===== src/rtl/bundle_sequencer_if.sv =====
// rtl/bundle_sequencer_if.sv - command, beat, counter-control and result signals of the bundle sequencer
interface bundle_sequencer_if #(
  parameter int LANES = 32,
  parameter int CORES = 4,
  parameter int W     = 30
);
  logic             start;
  logic [W-1:0]     item_num;
  logic             seed_we;
  logic [31:0]      seed;
  logic             in_valid;
  logic             in_ready;
  logic             cnt_clr;
  logic             cnt_even;
  logic [LANES-1:0] cnt_rand_bit;
  logic             cnt_update;
  logic [CORES-1:0] cnt_core_enable;
  logic [LANES-1:0] cnt_sign;
  logic             out_valid;
  logic             out_ready;
  logic [LANES-1:0] out_data;
  logic             busy;
  logic             done;

  modport slave (
    input  start, item_num, seed_we, seed, in_valid, cnt_sign, out_ready,
    output in_ready, cnt_clr, cnt_even, cnt_rand_bit, cnt_update, cnt_core_enable,
           out_valid, out_data, busy, done
  );

  modport master (
    output start, item_num, seed_we, seed, in_valid, cnt_sign, out_ready,
    input  in_ready, cnt_clr, cnt_even, cnt_rand_bit, cnt_update, cnt_core_enable,
           out_valid, out_data, busy, done
  );
endinterface


===== src/rtl/bundle_sequencer.sv =====
// rtl/bundle_sequencer.sv - per-job controller for a bank of majority counters
module bundle_sequencer #(
  parameter int LANES = 32,
  parameter int CORES = 4,
  parameter int W     = 30,
  parameter int LAT   = 2
) (
  input  logic clk,
  input  logic rst_n,
  bundle_sequencer_if.slave bus
);

  localparam int DW = $clog2(LAT + 2);
  localparam logic [W-1:0] CORES_W = W'(CORES);

  typedef enum logic [2:0] {
    S_IDLE,
    S_CLEAR,
    S_ACCUM,
    S_DRAIN,
    S_OUTPUT
  } state_t;

  state_t           state, state_nx;
  logic [31:0]      lfsr;
  logic [31:0]      lfsr_step;
  logic [W-1:0]     rem;
  logic             even_q;
  logic [DW-1:0]    drain_cnt;
  logic             drain_last;
  logic [LANES-1:0] out_q;
  logic [CORES-1:0] mask;
  logic             beat;
  logic             last_beat;

  assign lfsr_step  = {lfsr[30:0], lfsr[31] ^ lfsr[21] ^ lfsr[1] ^ lfsr[0]};
  assign beat       = bus.in_valid && (state == S_ACCUM);
  assign last_beat  = beat && (rem <= CORES_W);
  assign drain_last = (state == S_DRAIN) && (drain_cnt == DW'(LAT));

  // Core i contributes only while at least i+1 items remain.
  always_comb begin
    mask = '0;
    for (int i = 0; i < CORES; i++) begin
      mask[i] = (W'(i) < rem);
    end
  end

  always_comb begin
    state_nx = state;
    unique case (state)
      S_IDLE:   if (bus.start) state_nx = S_CLEAR;
      S_CLEAR:  state_nx = (rem != '0) ? S_ACCUM : S_DRAIN;
      S_ACCUM:  if (last_beat) state_nx = S_DRAIN;
      S_DRAIN:  if (drain_last) state_nx = S_OUTPUT;
      S_OUTPUT: if (bus.out_ready) state_nx = S_IDLE;
      default:  state_nx = S_IDLE;
    endcase
  end

  always_ff @(posedge clk) begin
    if (!rst_n) begin
      state     <= S_IDLE;
      lfsr      <= 32'hACE1_ACE1;
      rem       <= '0;
      even_q    <= 1'b0;
      drain_cnt <= '0;
      out_q     <= '0;
    end else begin
      state <= state_nx;
      if (state == S_IDLE) begin
        // A seed write wins over the step that start would otherwise cause.
        if (bus.seed_we) begin
          lfsr <= (bus.seed == 32'h0) ? 32'h1 : bus.seed;
        end else if (bus.start) begin
          lfsr <= lfsr_step;
        end
        if (bus.start) begin
          rem    <= bus.item_num;
          even_q <= ~bus.item_num[0];
        end
      end
      if (beat) begin
        rem <= last_beat ? '0 : rem - CORES_W;
      end
      drain_cnt <= ((state == S_DRAIN) && !drain_last) ? drain_cnt + 1'b1 : '0;
      if (drain_last) begin
        out_q <= bus.cnt_sign;
      end
    end
  end

  assign bus.in_ready        = (state == S_ACCUM);
  assign bus.cnt_update      = beat;
  assign bus.cnt_core_enable = (state == S_ACCUM) ? mask : '0;
  assign bus.cnt_clr         = (state == S_CLEAR);
  assign bus.cnt_even        = (state == S_CLEAR) && even_q;
  assign bus.cnt_rand_bit    = (state == S_CLEAR) ? lfsr[LANES-1:0] : '0;
  assign bus.out_valid       = (state == S_OUTPUT);
  assign bus.out_data        = out_q;
  assign bus.busy            = (state != S_IDLE);
  assign bus.done            = (state == S_OUTPUT) && bus.out_ready;

endmodule

===== src/flat_wrapper.sv =====
// flat-port wrapper written by rule: the top's interface ports become plain ports
module bundle_sequencer_flat 
#(
  parameter int LANES = 32,
  parameter int CORES = 4,
  parameter int W     = 30,
  parameter int LAT   = 2
)
  (clk, rst_n, bus_start, bus_item_num, bus_seed_we, bus_seed, bus_in_valid, bus_cnt_sign, bus_out_ready, bus_in_ready, bus_cnt_clr, bus_cnt_even, bus_cnt_rand_bit, bus_cnt_update, bus_cnt_core_enable, bus_out_valid, bus_out_data, bus_busy, bus_done);
  bundle_sequencer_if #(.LANES(LANES), .CORES(CORES), .W(W)) bus_i ();
  input  logic clk;
  input  logic rst_n;
  input wire logic [$bits(bus_i.start)-1:0] bus_start;
  input wire logic [$bits(bus_i.item_num)-1:0] bus_item_num;
  input wire logic [$bits(bus_i.seed_we)-1:0] bus_seed_we;
  input wire logic [$bits(bus_i.seed)-1:0] bus_seed;
  input wire logic [$bits(bus_i.in_valid)-1:0] bus_in_valid;
  input wire logic [$bits(bus_i.cnt_sign)-1:0] bus_cnt_sign;
  input wire logic [$bits(bus_i.out_ready)-1:0] bus_out_ready;
  output wire logic [$bits(bus_i.in_ready)-1:0] bus_in_ready;
  output wire logic [$bits(bus_i.cnt_clr)-1:0] bus_cnt_clr;
  output wire logic [$bits(bus_i.cnt_even)-1:0] bus_cnt_even;
  output wire logic [$bits(bus_i.cnt_rand_bit)-1:0] bus_cnt_rand_bit;
  output wire logic [$bits(bus_i.cnt_update)-1:0] bus_cnt_update;
  output wire logic [$bits(bus_i.cnt_core_enable)-1:0] bus_cnt_core_enable;
  output wire logic [$bits(bus_i.out_valid)-1:0] bus_out_valid;
  output wire logic [$bits(bus_i.out_data)-1:0] bus_out_data;
  output wire logic [$bits(bus_i.busy)-1:0] bus_busy;
  output wire logic [$bits(bus_i.done)-1:0] bus_done;
  assign bus_i.start = bus_start;
  assign bus_i.item_num = bus_item_num;
  assign bus_i.seed_we = bus_seed_we;
  assign bus_i.seed = bus_seed;
  assign bus_i.in_valid = bus_in_valid;
  assign bus_i.cnt_sign = bus_cnt_sign;
  assign bus_i.out_ready = bus_out_ready;
  assign bus_in_ready = bus_i.in_ready;
  assign bus_cnt_clr = bus_i.cnt_clr;
  assign bus_cnt_even = bus_i.cnt_even;
  assign bus_cnt_rand_bit = bus_i.cnt_rand_bit;
  assign bus_cnt_update = bus_i.cnt_update;
  assign bus_cnt_core_enable = bus_i.cnt_core_enable;
  assign bus_out_valid = bus_i.out_valid;
  assign bus_out_data = bus_i.out_data;
  assign bus_busy = bus_i.busy;
  assign bus_done = bus_i.done;
  bundle_sequencer #(.LANES(LANES), .CORES(CORES), .W(W), .LAT(LAT)) u_core (.clk(clk), .rst_n(rst_n), .bus(bus_i));
endmodule

===== config.mk =====
export PLATFORM = asap7
export DESIGN_NAME = bundle_sequencer_flat
export DESIGN_NICKNAME = d
export VERILOG_FILES = /design/src/rtl/bundle_sequencer_if.sv /design/src/rtl/bundle_sequencer.sv /design/src/flat_wrapper.sv
export SDC_FILE = /design/constraint.sdc
export NUM_CORES = 1
export LEC_CHECK = 0
export BUFFER_PORTS_ARGS = -buffer_cell BUFx3_ASAP7_75t_R
export CAP_MARGIN = 40
export CELL_PAD_IN_SITES_DETAIL_PLACEMENT = 1
export CELL_PAD_IN_SITES_GLOBAL_PLACEMENT = 2
export CORE_MARGIN = 3
export CORE_UTILIZATION = 35
export CORNER = WC
export CTS_BUF_LIST = BUFx4_ASAP7_75t_R BUFx8_ASAP7_75t_R
export DETAILED_ROUTE_END_ITERATION = 10
export PLACE_DENSITY_LB_ADDON = 0.05
export SLEW_MARGIN = 15
export SYNTH_ARGS = -nofsm -noshare
export SYNTH_HDL_FRONTEND = slang
export SYNTH_SLANG_ARGS = --single-unit

===== constraint.sdc =====
# times in ps, capacitances in fF
create_clock -name clk -period 1210 [get_ports clk]
set_input_delay 60.5 -clock clk [delete_from_list [all_inputs] [get_ports clk]]
set_output_delay 60.5 -clock clk [all_outputs]
set_load 1 [all_outputs]

==> results of run 1 <==
==> final cells by class <==
cell class | count | area, µm²
clock buffer | 10 | 1.09
timing repair buffer | 186 | 16.8
inverter | 66 | 2.89
tap | 110 | 3.21
multi-input combinational | 417 | 43.1
sequential | 100 | 29.2
clock inverter | 6 | 1.11
fill | 1466 | 130
==> repair_timing <==
| action | in CTS | in global routing |
|---|---|---|
| setup buffers | 0 | 0 |
| hold endpoints to repair | 2 | 0 |
| hold buffers | 2 | 0 |
==> power groups by stage <==
stage	clock [mW]	combinational, mW	sequential [mW]
after global routing	0.0487	0.0761	0.0966
after CTS	0.0464	0.0720	0.0959
after global placement	0	0.0709	0.0991
final	0.0453	0.0720	0.0959
after detailed placement	0	0.0716	0.0993
after floorplan	0	0.0576	0.0982
==> path summary, 6_finish.rpt <==
check | cells after the start | endpoint | slack (ps)
setup / recovery | 8 | u_core.bus.out_data[2] | 588
hold / removal | 3 | u_core.rem[4] | 16
setup reg to reg | 8 | u_core.bus.out_data[2] | 588
hold reg to reg | 1 | u_core.drain_cnt[0] | 84
==> worst max-delay path: cells and delay by family, from the launching register on <==
kind / cells / cell delay (ps)
buf+inv: 4 / 281
simple gates: 2 / 93
flops: 1 / 111
compound gates: 2 / 101
==> flip-flops by register name, indices dropped and copies added, names as in the netlist <==
register             cells
u_core.state             3
u_core.bus.out_data     32
u_core.drain_cnt         2
u_core.even_q            1
u_core.rem              30
u_core.lfsr             32
==> logic make-up after synthesis <==
group / after synthesis
AOI/OAI and AO/OA: 172
xor gates and xnor gates: 17
buffers and inverters: 164
DFF: 100
and+or+nand+nor: 228
==> cells in the final DEF, fill, tap and decap left out, types with 25 or more instances in the layout <==
cell type,netlist,routed
AND2x2,28,28
INVx1,66,66
NAND2x1,53,53
BUFx3,0,175
AO21x1,38,38
OA211x2,66,66
DFFHQNx1,100,100
OA21x2,25,25
OR2x2,32,32
NOR2x1,50,50
==> routing by layer <==
layer,part of all wire (%),vias to the layer above
M3,44,293
M6,0,0
M2,37,3340
M4,12,122
M7,0,-
M5,8.0,4
M1,-,2478
==> per-stage QoR <==
stage / worst slack, ps / util, %
finish: 588 / 42.9
CTS: 586 / 42.5
floorplan: 742 / -
global placement: 613 / 41.4
global route: 551 / 42.9
detailed placement: 592 / 41.4
==> impl_metrics.ini, run 1 <==
[floorplan]
die_h_um = 21.4
start_util_pct = 36.4
fp.coreArea_um2 = 227
fp.dieW_um = 21.4
rows = 55
die_area_um2 = 456
pin_count = 175

[logic_synthesis]
synthSimpleGateAreaFrac_pct = 25.4
ys_ff_latch = 100
ys_warn_count = 1
synth-xor-area-share_pct = 3.30
synth_fa_ha_area_share_pct = 0
ys_dominant_reg_cell = DFFHQNx1
synth_comb_area_leader = simple AND/OR/NAND/NOR gates
yosysSeqAreaShare_pct = 35.3
synth_top_area_share_pct = 35.3
synth_compound_area_share_pct = 23.5
ys_async_sr_fraction_pct = 0
synth_area_um2 = 82.6
synth_top_area_cell = DFFHQNx1
ys_types = 30
synth_common_cells = DFFHQNx1, BUFx2, INVx1, OA211x2, NAND2x1
syn_inst = 681
synthTopCellsByArea = DFFHQNx1, OA211x2, BUFx2, NAND2x1, NOR2x1
synth_most_common_cell = DFFHQNx1
synth_nets = 781
synth_area_per_cell_um2 = 0.121

[sta]
timing_hold_violations_final = 0
slew-limit-headroom_pct = 28.9
worst_pin_slew_ps = 227
setup_viol = 0
maxSlewViolCount = 0
fin_crit_sh_pct = 51.4
period_needed_ps = 622
max_freq_ghz = 1.61
fin_worst_skew_ps = 6.96
rsz0062_at_grt = false
setup_tns_ps = 0
holdWs_ps = 16.2

[worst_hold_path]
hp-class = primary input to register
holdCritStartpoint = bus_item_num[4]

[power]
peakVddDrop_uv = 549
p_total_uw = 213
p_per_area_nw_per_um2 = 2190
clkPwrFrac_pct = 21.3
pwr-share-seq_pct = 45.0
switchingPower_uw = 68.2
internal-power_uw = 144
sw_frac_of_total_pct = 32.0
total_leakage_power_nw = 1330
pwr-share-comb_pct = 33.8

[detailed_routing]
drc_errors = 0
viasPerCell = 6.97
antenna_left = 0
m2_length_um = 891
wl_m3_um = 1070
firstDrtPassIters = 4
wl_um = 2440
vias = 6237
first_iter_violations = 104
wl_per_cell_um = 2.73
wl_m4_um = 281

[critical_path]
cp_cell_sequence = INVx1, AND3x1, OA21x2, OR4x1, BUFx2, INVx1, BUFx2, OA211x2
crit_type = register to register
cp-start-kind = register
critPathMaxFanout = 33
timing.rr.start = u_core.state[0]
setup.worst_path.start = u_core.state[0]
slowest_stage = DFFHQNx1
required_ps = 1289
max_stage_delay_ps = 111
crit_path_end_kind = register
arrival_ps = 701

[cts]
cts_buffers = 9
clockBufferDepth = 2
cts_sinks = 100
clk_pin_slew_ps = 49
cts_resized = 0
cts_tree = built
clock_latency_ps = 99
root_buffer = BUFx4
ctsHtreeMaxLevel = 3

[run_status]
outcome = completed

[run]
maxCapViolations = 0

[global_routing]
grt_max_degree = 70
grt.busiest_layer = M2
grt_util_m2_pct = 12.2
m4_usage_pct = 3.72
use_m3_pct = 11.6
grt-ovfl-total = 0
grt.total_usage_pct = 6.27
grt_pass1_vias = 6044
grt_pass1_wl_um = 3580

[placement]
io_buffers = 174
globalplace.congestion = 0.540
place_inst = 873
dp_hpwl_um = 1900
dpl-instance-area_um2 = 94.0

[cells_and_area]
instances_no_fill = 895
nets = 880
drive_above_1_share_pct = 49.8
design_area_um2 = 97.4
n_antenna_cell = 0
area_growth_pct = 17.9
Power figures use the tool's default switching activity.
==> run 2: changes to the inputs <==
--- a/config.mk
+++ b/config.mk
@@ -10,7 +10,7 @@
 export CELL_PAD_IN_SITES_DETAIL_PLACEMENT = 1
 export CELL_PAD_IN_SITES_GLOBAL_PLACEMENT = 2
 export CORE_MARGIN = 3
-export CORE_UTILIZATION = 35
+export CORE_UTILIZATION = 34
 export CORNER = WC
 export CTS_BUF_LIST = BUFx4_ASAP7_75t_R BUFx8_ASAP7_75t_R
 export DETAILED_ROUTE_END_ITERATION = 10
==> constraint.sdc (replaced) <==
# times in ps, capacitances in fF
create_clock -name clk -period 640 [get_ports clk]
set_input_delay 32 -clock clk [delete_from_list [all_inputs] [get_ports clk]]
set_output_delay 32 -clock clk [all_outputs]
set_load 1 [all_outputs]
==> run 2 against run 1 <==
Net effect:
- die area up 2.1%
- critical endpoint is now bus_cnt_core_enable[1]
- setup slack worse by 530 ps
- first-iteration DRC count down 2.9%
- global-route usage down 0.070 points
- utilization up 0.084 points
==> impl_metrics.ini, run 2 (synthesis gave the netlist of run 1 again) <==
[run_status]
outcome = completed

[detailed_routing]
wl_m3_um = 1080
wl_per_cell_um = 2.57
first_iter_violations = 101
m2_length_um = 907
antenna_left = 0
viasPerCell = 6.77
wl_m4_um = 279
vias = 6508
firstDrtPassIters = 6
wl_um = 2470
drc_errors = 0

[cells_and_area]
mostFrequentLayoutCell = BUFx3
nets = 945
drive_above_1_share_pct = 53.6
area_growth_pct = 22.4
final_cell_mix = BUFx3, DFFHQNx1, BUFx2, INVx1, OA211x2
n_antenna_cell = 0

[critical_path]
cp-start-kind = register
crit_path_end_kind = output port
required_ps = 608
cpMostUsedCell = AND4x1
slowest_stage = DFFHQNx1
path_delay_family = simple AND/OR/NAND/NOR gates
arrival_ps = 552
max_stage_delay_ps = 117
crit_type = register to output port
timing.rr.start = u_core.rem[6]
reg2regPathDepth = 6
cp_cell_sequence = AND4x1, AND4x1, AND3x1, NAND2x1, OA21x2, BUFx3
crit_buf_inv = 1
critPathMaxFanout = 8
r2r_setup_slack_ps = 73
r2r-end = u_core.rem[5]

[cts]
clock_latency_ps = 98
root_buffer = BUFx4
clk_pin_slew_ps = 49
ctsHtreeMaxLevel = 3
postCtsSetupBuffers = 0
cts_sinks = 100
cts_buffers = 9
cts_tree = built
clockBufferDepth = 2

[floorplan]
fp.dieW_um = 21.6
die_h_um = 21.6
rows = 56
pin_count = 175
start_util_pct = 35.1
fp.coreArea_um2 = 235
die_area_um2 = 466

[power]
switchingPower_uw = 127
p_total_uw = 398
sw_frac_of_total_pct = 32.0
pwr-share-seq_pct = 45.5
peakVddDrop_uv = 931
p_per_area_nw_per_um2 = 3930
internal-power_uw = 269
total_leakage_power_nw = 1370
pwr-share-comb_pct = 34.9
clkPwrFrac_pct = 19.6

[sta]
timing_hold_violations_final = 0
fin_crit_sh_pct = 91.3
worst_pin_slew_ps = 239
setup_viol = 0
rsz0062_at_grt = false
maxSlewViolCount = 0
period_needed_ps = 584
fin_worst_skew_ps = 8.14
slew-limit-headroom_pct = 25.2
max_freq_ghz = 1.71
setup_tns_ps = 0

[global_routing]
grt_pass1_vias = 6369
grt.total_usage_pct = 6.20
grt_pass1_wl_um = 3640
grt_max_degree = 59
grt-ovfl-total = 0

[worst_hold_path]
holdCritStartpoint = bus_seed[20]
hp-class = primary input to register
whs_path_depth = 3
worst_hold_path.endpoint = u_core.lfsr[20]

[run]
maxCapViolations = 0

[placement]
io_buffers = 174
dp_hpwl_um = 1870
globalplace.congestion = 0.539
[run 2: changes by cell type in the layout (fill, tap and decap cells not counted), moves of 2 or more]
cell	previous run	this run
BUFx2	7	73
BUFx3	175	177
CKINVDCx6p67	2	0
INVx4	0	3
INVx5	4	1
[run 2: per-stage QoR]
stage / cell area [µm²] / setup slack, ps / instances / utilization [%] / hold slack [ps]
5_1_grt: 101 / 26.9 / 961 / 43.0 / 0.0134
4_1_cts: 98.6 / 49.9 / 927 / 41.9 / 0.0431
2_1_floorplan: 82.6 / 172 / 681 / - / 46.5
3_5_place_dp: 94.2 / 79.8 / 876 / 40.1 / 74.4
3_3_place_gp: 94.2 / 94.2 / 876 / 40.1 / 73.5
6_report: 101 / 55.6 / 961 / 43.0 / 5.96
[run 2: cell type report]
type                       instances  area, µm²
tap                              112       3.27
fill                            1564        134
timing repair buffer             251       20.9
clock buffer                       9      0.919
inverter                          66       2.89
clock inverter                     6      0.802
multi-input combinational        417       43.1
sequential                       100       29.2
[run 2: worst max-delay path by stage]
stage	from	end	slack, ps	depth (start not counted)
2_1_floorplan	u_core.rem[10]	u_core.rem[28]	172	6
3_3_place_gp	u_core.rem[26]	u_core.rem[16]	94	6
5_1_grt	u_core.rem[10]	bus_cnt_core_enable[1]	27	6
3_5_place_dp	u_core.rem[26]	u_core.rem[10]	80	6
4_1_cts	u_core.rem[10]	bus_cnt_core_enable[1]	50	6
6_report	u_core.rem[10]	bus_cnt_core_enable[1]	56	6
[run 2: power by group through the flow]
stage | Sequential [mW] | Combinational, mW | Clock, mW
after floorplan | 0.185 | 0.108 | 0
after global placement | 0.187 | 0.134 | 0
after detailed placement | 0.187 | 0.134 | 0
after CTS | 0.181 | 0.138 | 0.0805
after global routing | 0.182 | 0.147 | 0.0846
final | 0.181 | 0.139 | 0.0780
[run 2: layer usage]
metal  vias to the layer above  share of wire [%]  GRT usage (%)
M1                        2607                  -              -
M2                        3479                 37           12.5
M3                         303                 44           11.5
M4                         119                 11           3.40
M5                           0                8.0           3.06
M6                           0                  0              0
M7                           -                  0              0
[run 2: repair_timing]
action	4_1_cts	5_1_grt
gates resized for setup	0	0
hold buffers	36	34
hold endpoints to repair	35	34
[run 2: worst register-to-register path: stages, from the launching register on]
cell and delay [ps]:
DFFHQNx1 110, AND4x1 69, AND5x1 66, AND4x1 97
NOR2x2 91, AO222x2 101, AND2x2 32
==> run 3: changes to the inputs <==
--- a/config.mk
+++ b/config.mk
@@ -15,6 +15,7 @@
 export CTS_BUF_LIST = BUFx4_ASAP7_75t_R BUFx8_ASAP7_75t_R
 export DETAILED_ROUTE_END_ITERATION = 10
 export PLACE_DENSITY_LB_ADDON = 0.05
+export RECOVER_POWER = 100
 export SLEW_MARGIN = 15
 export SYNTH_ARGS = -nofsm -noshare
 export SYNTH_HDL_FRONTEND = slang
==> run 3 against run 2 <==
Net effect:
- count of clock-buffer cells in the layout is the same
- sequential share of layout area grew 0.32 points
- sequential power is essentially flat
- sequential cell count is the same
- clock skew shrank 0.40 ps
==> impl_metrics.ini, run 3 (synthesis gave the netlist of run 1 again) <==
[cts]
clockBufferDepth = 2
cts_sinks = 100
cts_tree = built
clk_pin_slew_ps = 47
root_buffer = BUFx4
cts_buffers = 9
cts_resized = 0
clock_latency_ps = 98
ctsHtreeMaxLevel = 3

[critical_path]
cp_cell_sequence = AND4x1, AND4x1, AND3x1, NAND2x1, OA21x2, BUFx2
crit_path_end_kind = output port
arrival_ps = 555
cp_num_cells = 6
critPathMaxFanout = 8
path_delay_family = simple AND/OR/NAND/NOR gates
slowest_stage = DFFHQNx1
cp-start-kind = register
max_stage_delay_ps = 117
required_ps = 608
crit_type = register to output port
crit_buf_inv = 1
cpMostUsedCell = AND4x1
reg2regPathDepth = 6

[cells_and_area]
drive_above_1_share_pct = 53.5
mostFrequentLayoutCell = BUFx2
final_cell_mix = BUFx2, BUFx3, DFFHQNx1, INVx1, OA211x2
area_growth_pct = 21.0
nets = 945
n_antenna_cell = 0

[sta]
postLayoutSetupSlackWorst_ps = 52.9
fin_crit_sh_pct = 91.7
maxSlewViolCount = 0
timing_hold_violations_final = 0
fin_worst_skew_ps = 7.74
setup_viol = 0
slew-limit-headroom_pct = 6.70
rsz0062_at_grt = false
worst_pin_slew_ps = 299
max_freq_ghz = 1.70
setup_tns_ps = 0
period_needed_ps = 587

[floorplan]
rows = 56
die_h_um = 21.6
fp.coreArea_um2 = 235
start_util_pct = 35.1
pin_count = 175
fp.dieW_um = 21.6
die_area_um2 = 466

[detailed_routing]
wl_m4_um = 276
wl_um = 2470
vias = 6508
drc_errors = 0
wl_m3_um = 1090
routed.top_layer = M5
first_iter_violations = 104
firstDrtPassIters = 4
m2_length_um = 916
antenna_left = 0
viasPerCell = 6.77
wl_per_cell_um = 2.57

[power]
peakVddDrop_uv = 927
p_total_uw = 395
p_per_area_nw_per_um2 = 3950
total_leakage_power_nw = 1300

[worst_hold_path]
hp-class = primary input to register
whs_path_depth = 5

[global_routing]
grt_pass1_vias = 6369
grt_pass1_wl_um = 3640
grt_max_degree = 59
grt-ovfl-total = 0
grt.total_usage_pct = 6.20

[placement]
globalplace.congestion = 0.539
io_buffers = 174
dp_hpwl_um = 1870
dp_slack_ps = 79.8

[run]
maxCapViolations = 0

[run_status]
outcome = completed
run 3: timing repair:
| action | CTS | global route |
|---|---|---|
| endpoints found under the hold margin | 35 | 34 |
| setup buffers | 0 | 0 |
| hold buffers | 36 | 34 |
run 3: routing by layer:
metal	vias to the layer above	global-route usage (%)
M5	0	3.06
M2	3484	12.5
M1	2607	-
M6	0	0
M7	-	0
M4	118	3.40
M3	299	11.5
run 3: worst register-to-register path, stage delays in order (launching register included):
cell	delay, ps
DFFHQNx1	110
AND4x1	74
AND5x1	67
AND4x1	98
NOR2x2	91
AO222x2	102
AND2x2	32
run 3: layout make-up:
class | instances | area [µm²]
Clock inverter | 6 | 0.802
Tap cell | 112 | 3.27
Clock buffer | 9 | 0.919
Timing Repair Buffer | 251 | 19.8
Inverter | 66 | 2.89
Sequential cell | 100 | 29.2
Multi-Input combinational cell | 417 | 43.1
Fill cell | 1603 | 135
run 3: through the flow:
step	cell area, µm²	hold slack, ps	util [%]	instances
final	99.9	6.21	42.5	961
after floorplan	82.6	46.5	-	681
after global routing	99.9	0.0134	42.5	961
after detailed placement	94.2	74.4	40.1	876
after global placement	94.2	73.5	40.1	876
after CTS	98.6	0.0431	41.9	927
run 3: worst paths after layout:
check | startpoint | end | slack, ps
min reg2reg | u_core.drain_cnt[0] | u_core.drain_cnt[0] | 85
max | u_core.rem[10] | bus_cnt_core_enable[1] | 53
max reg2reg | u_core.rem[28] | u_core.rem[5] | 65
min | bus_seed[10] | u_core.lfsr[10] | 6
run 3: power by group:
| part | leakage (nW) | internal, mW | switching [mW] |
|---|---|---|---|
| Sequential | 277 | 0.166 | 0.0144 |
| Clock | 24.9 | 0.0248 | 0.0532 |
| Combinational | 996 | 0.0757 | 0.0597 |
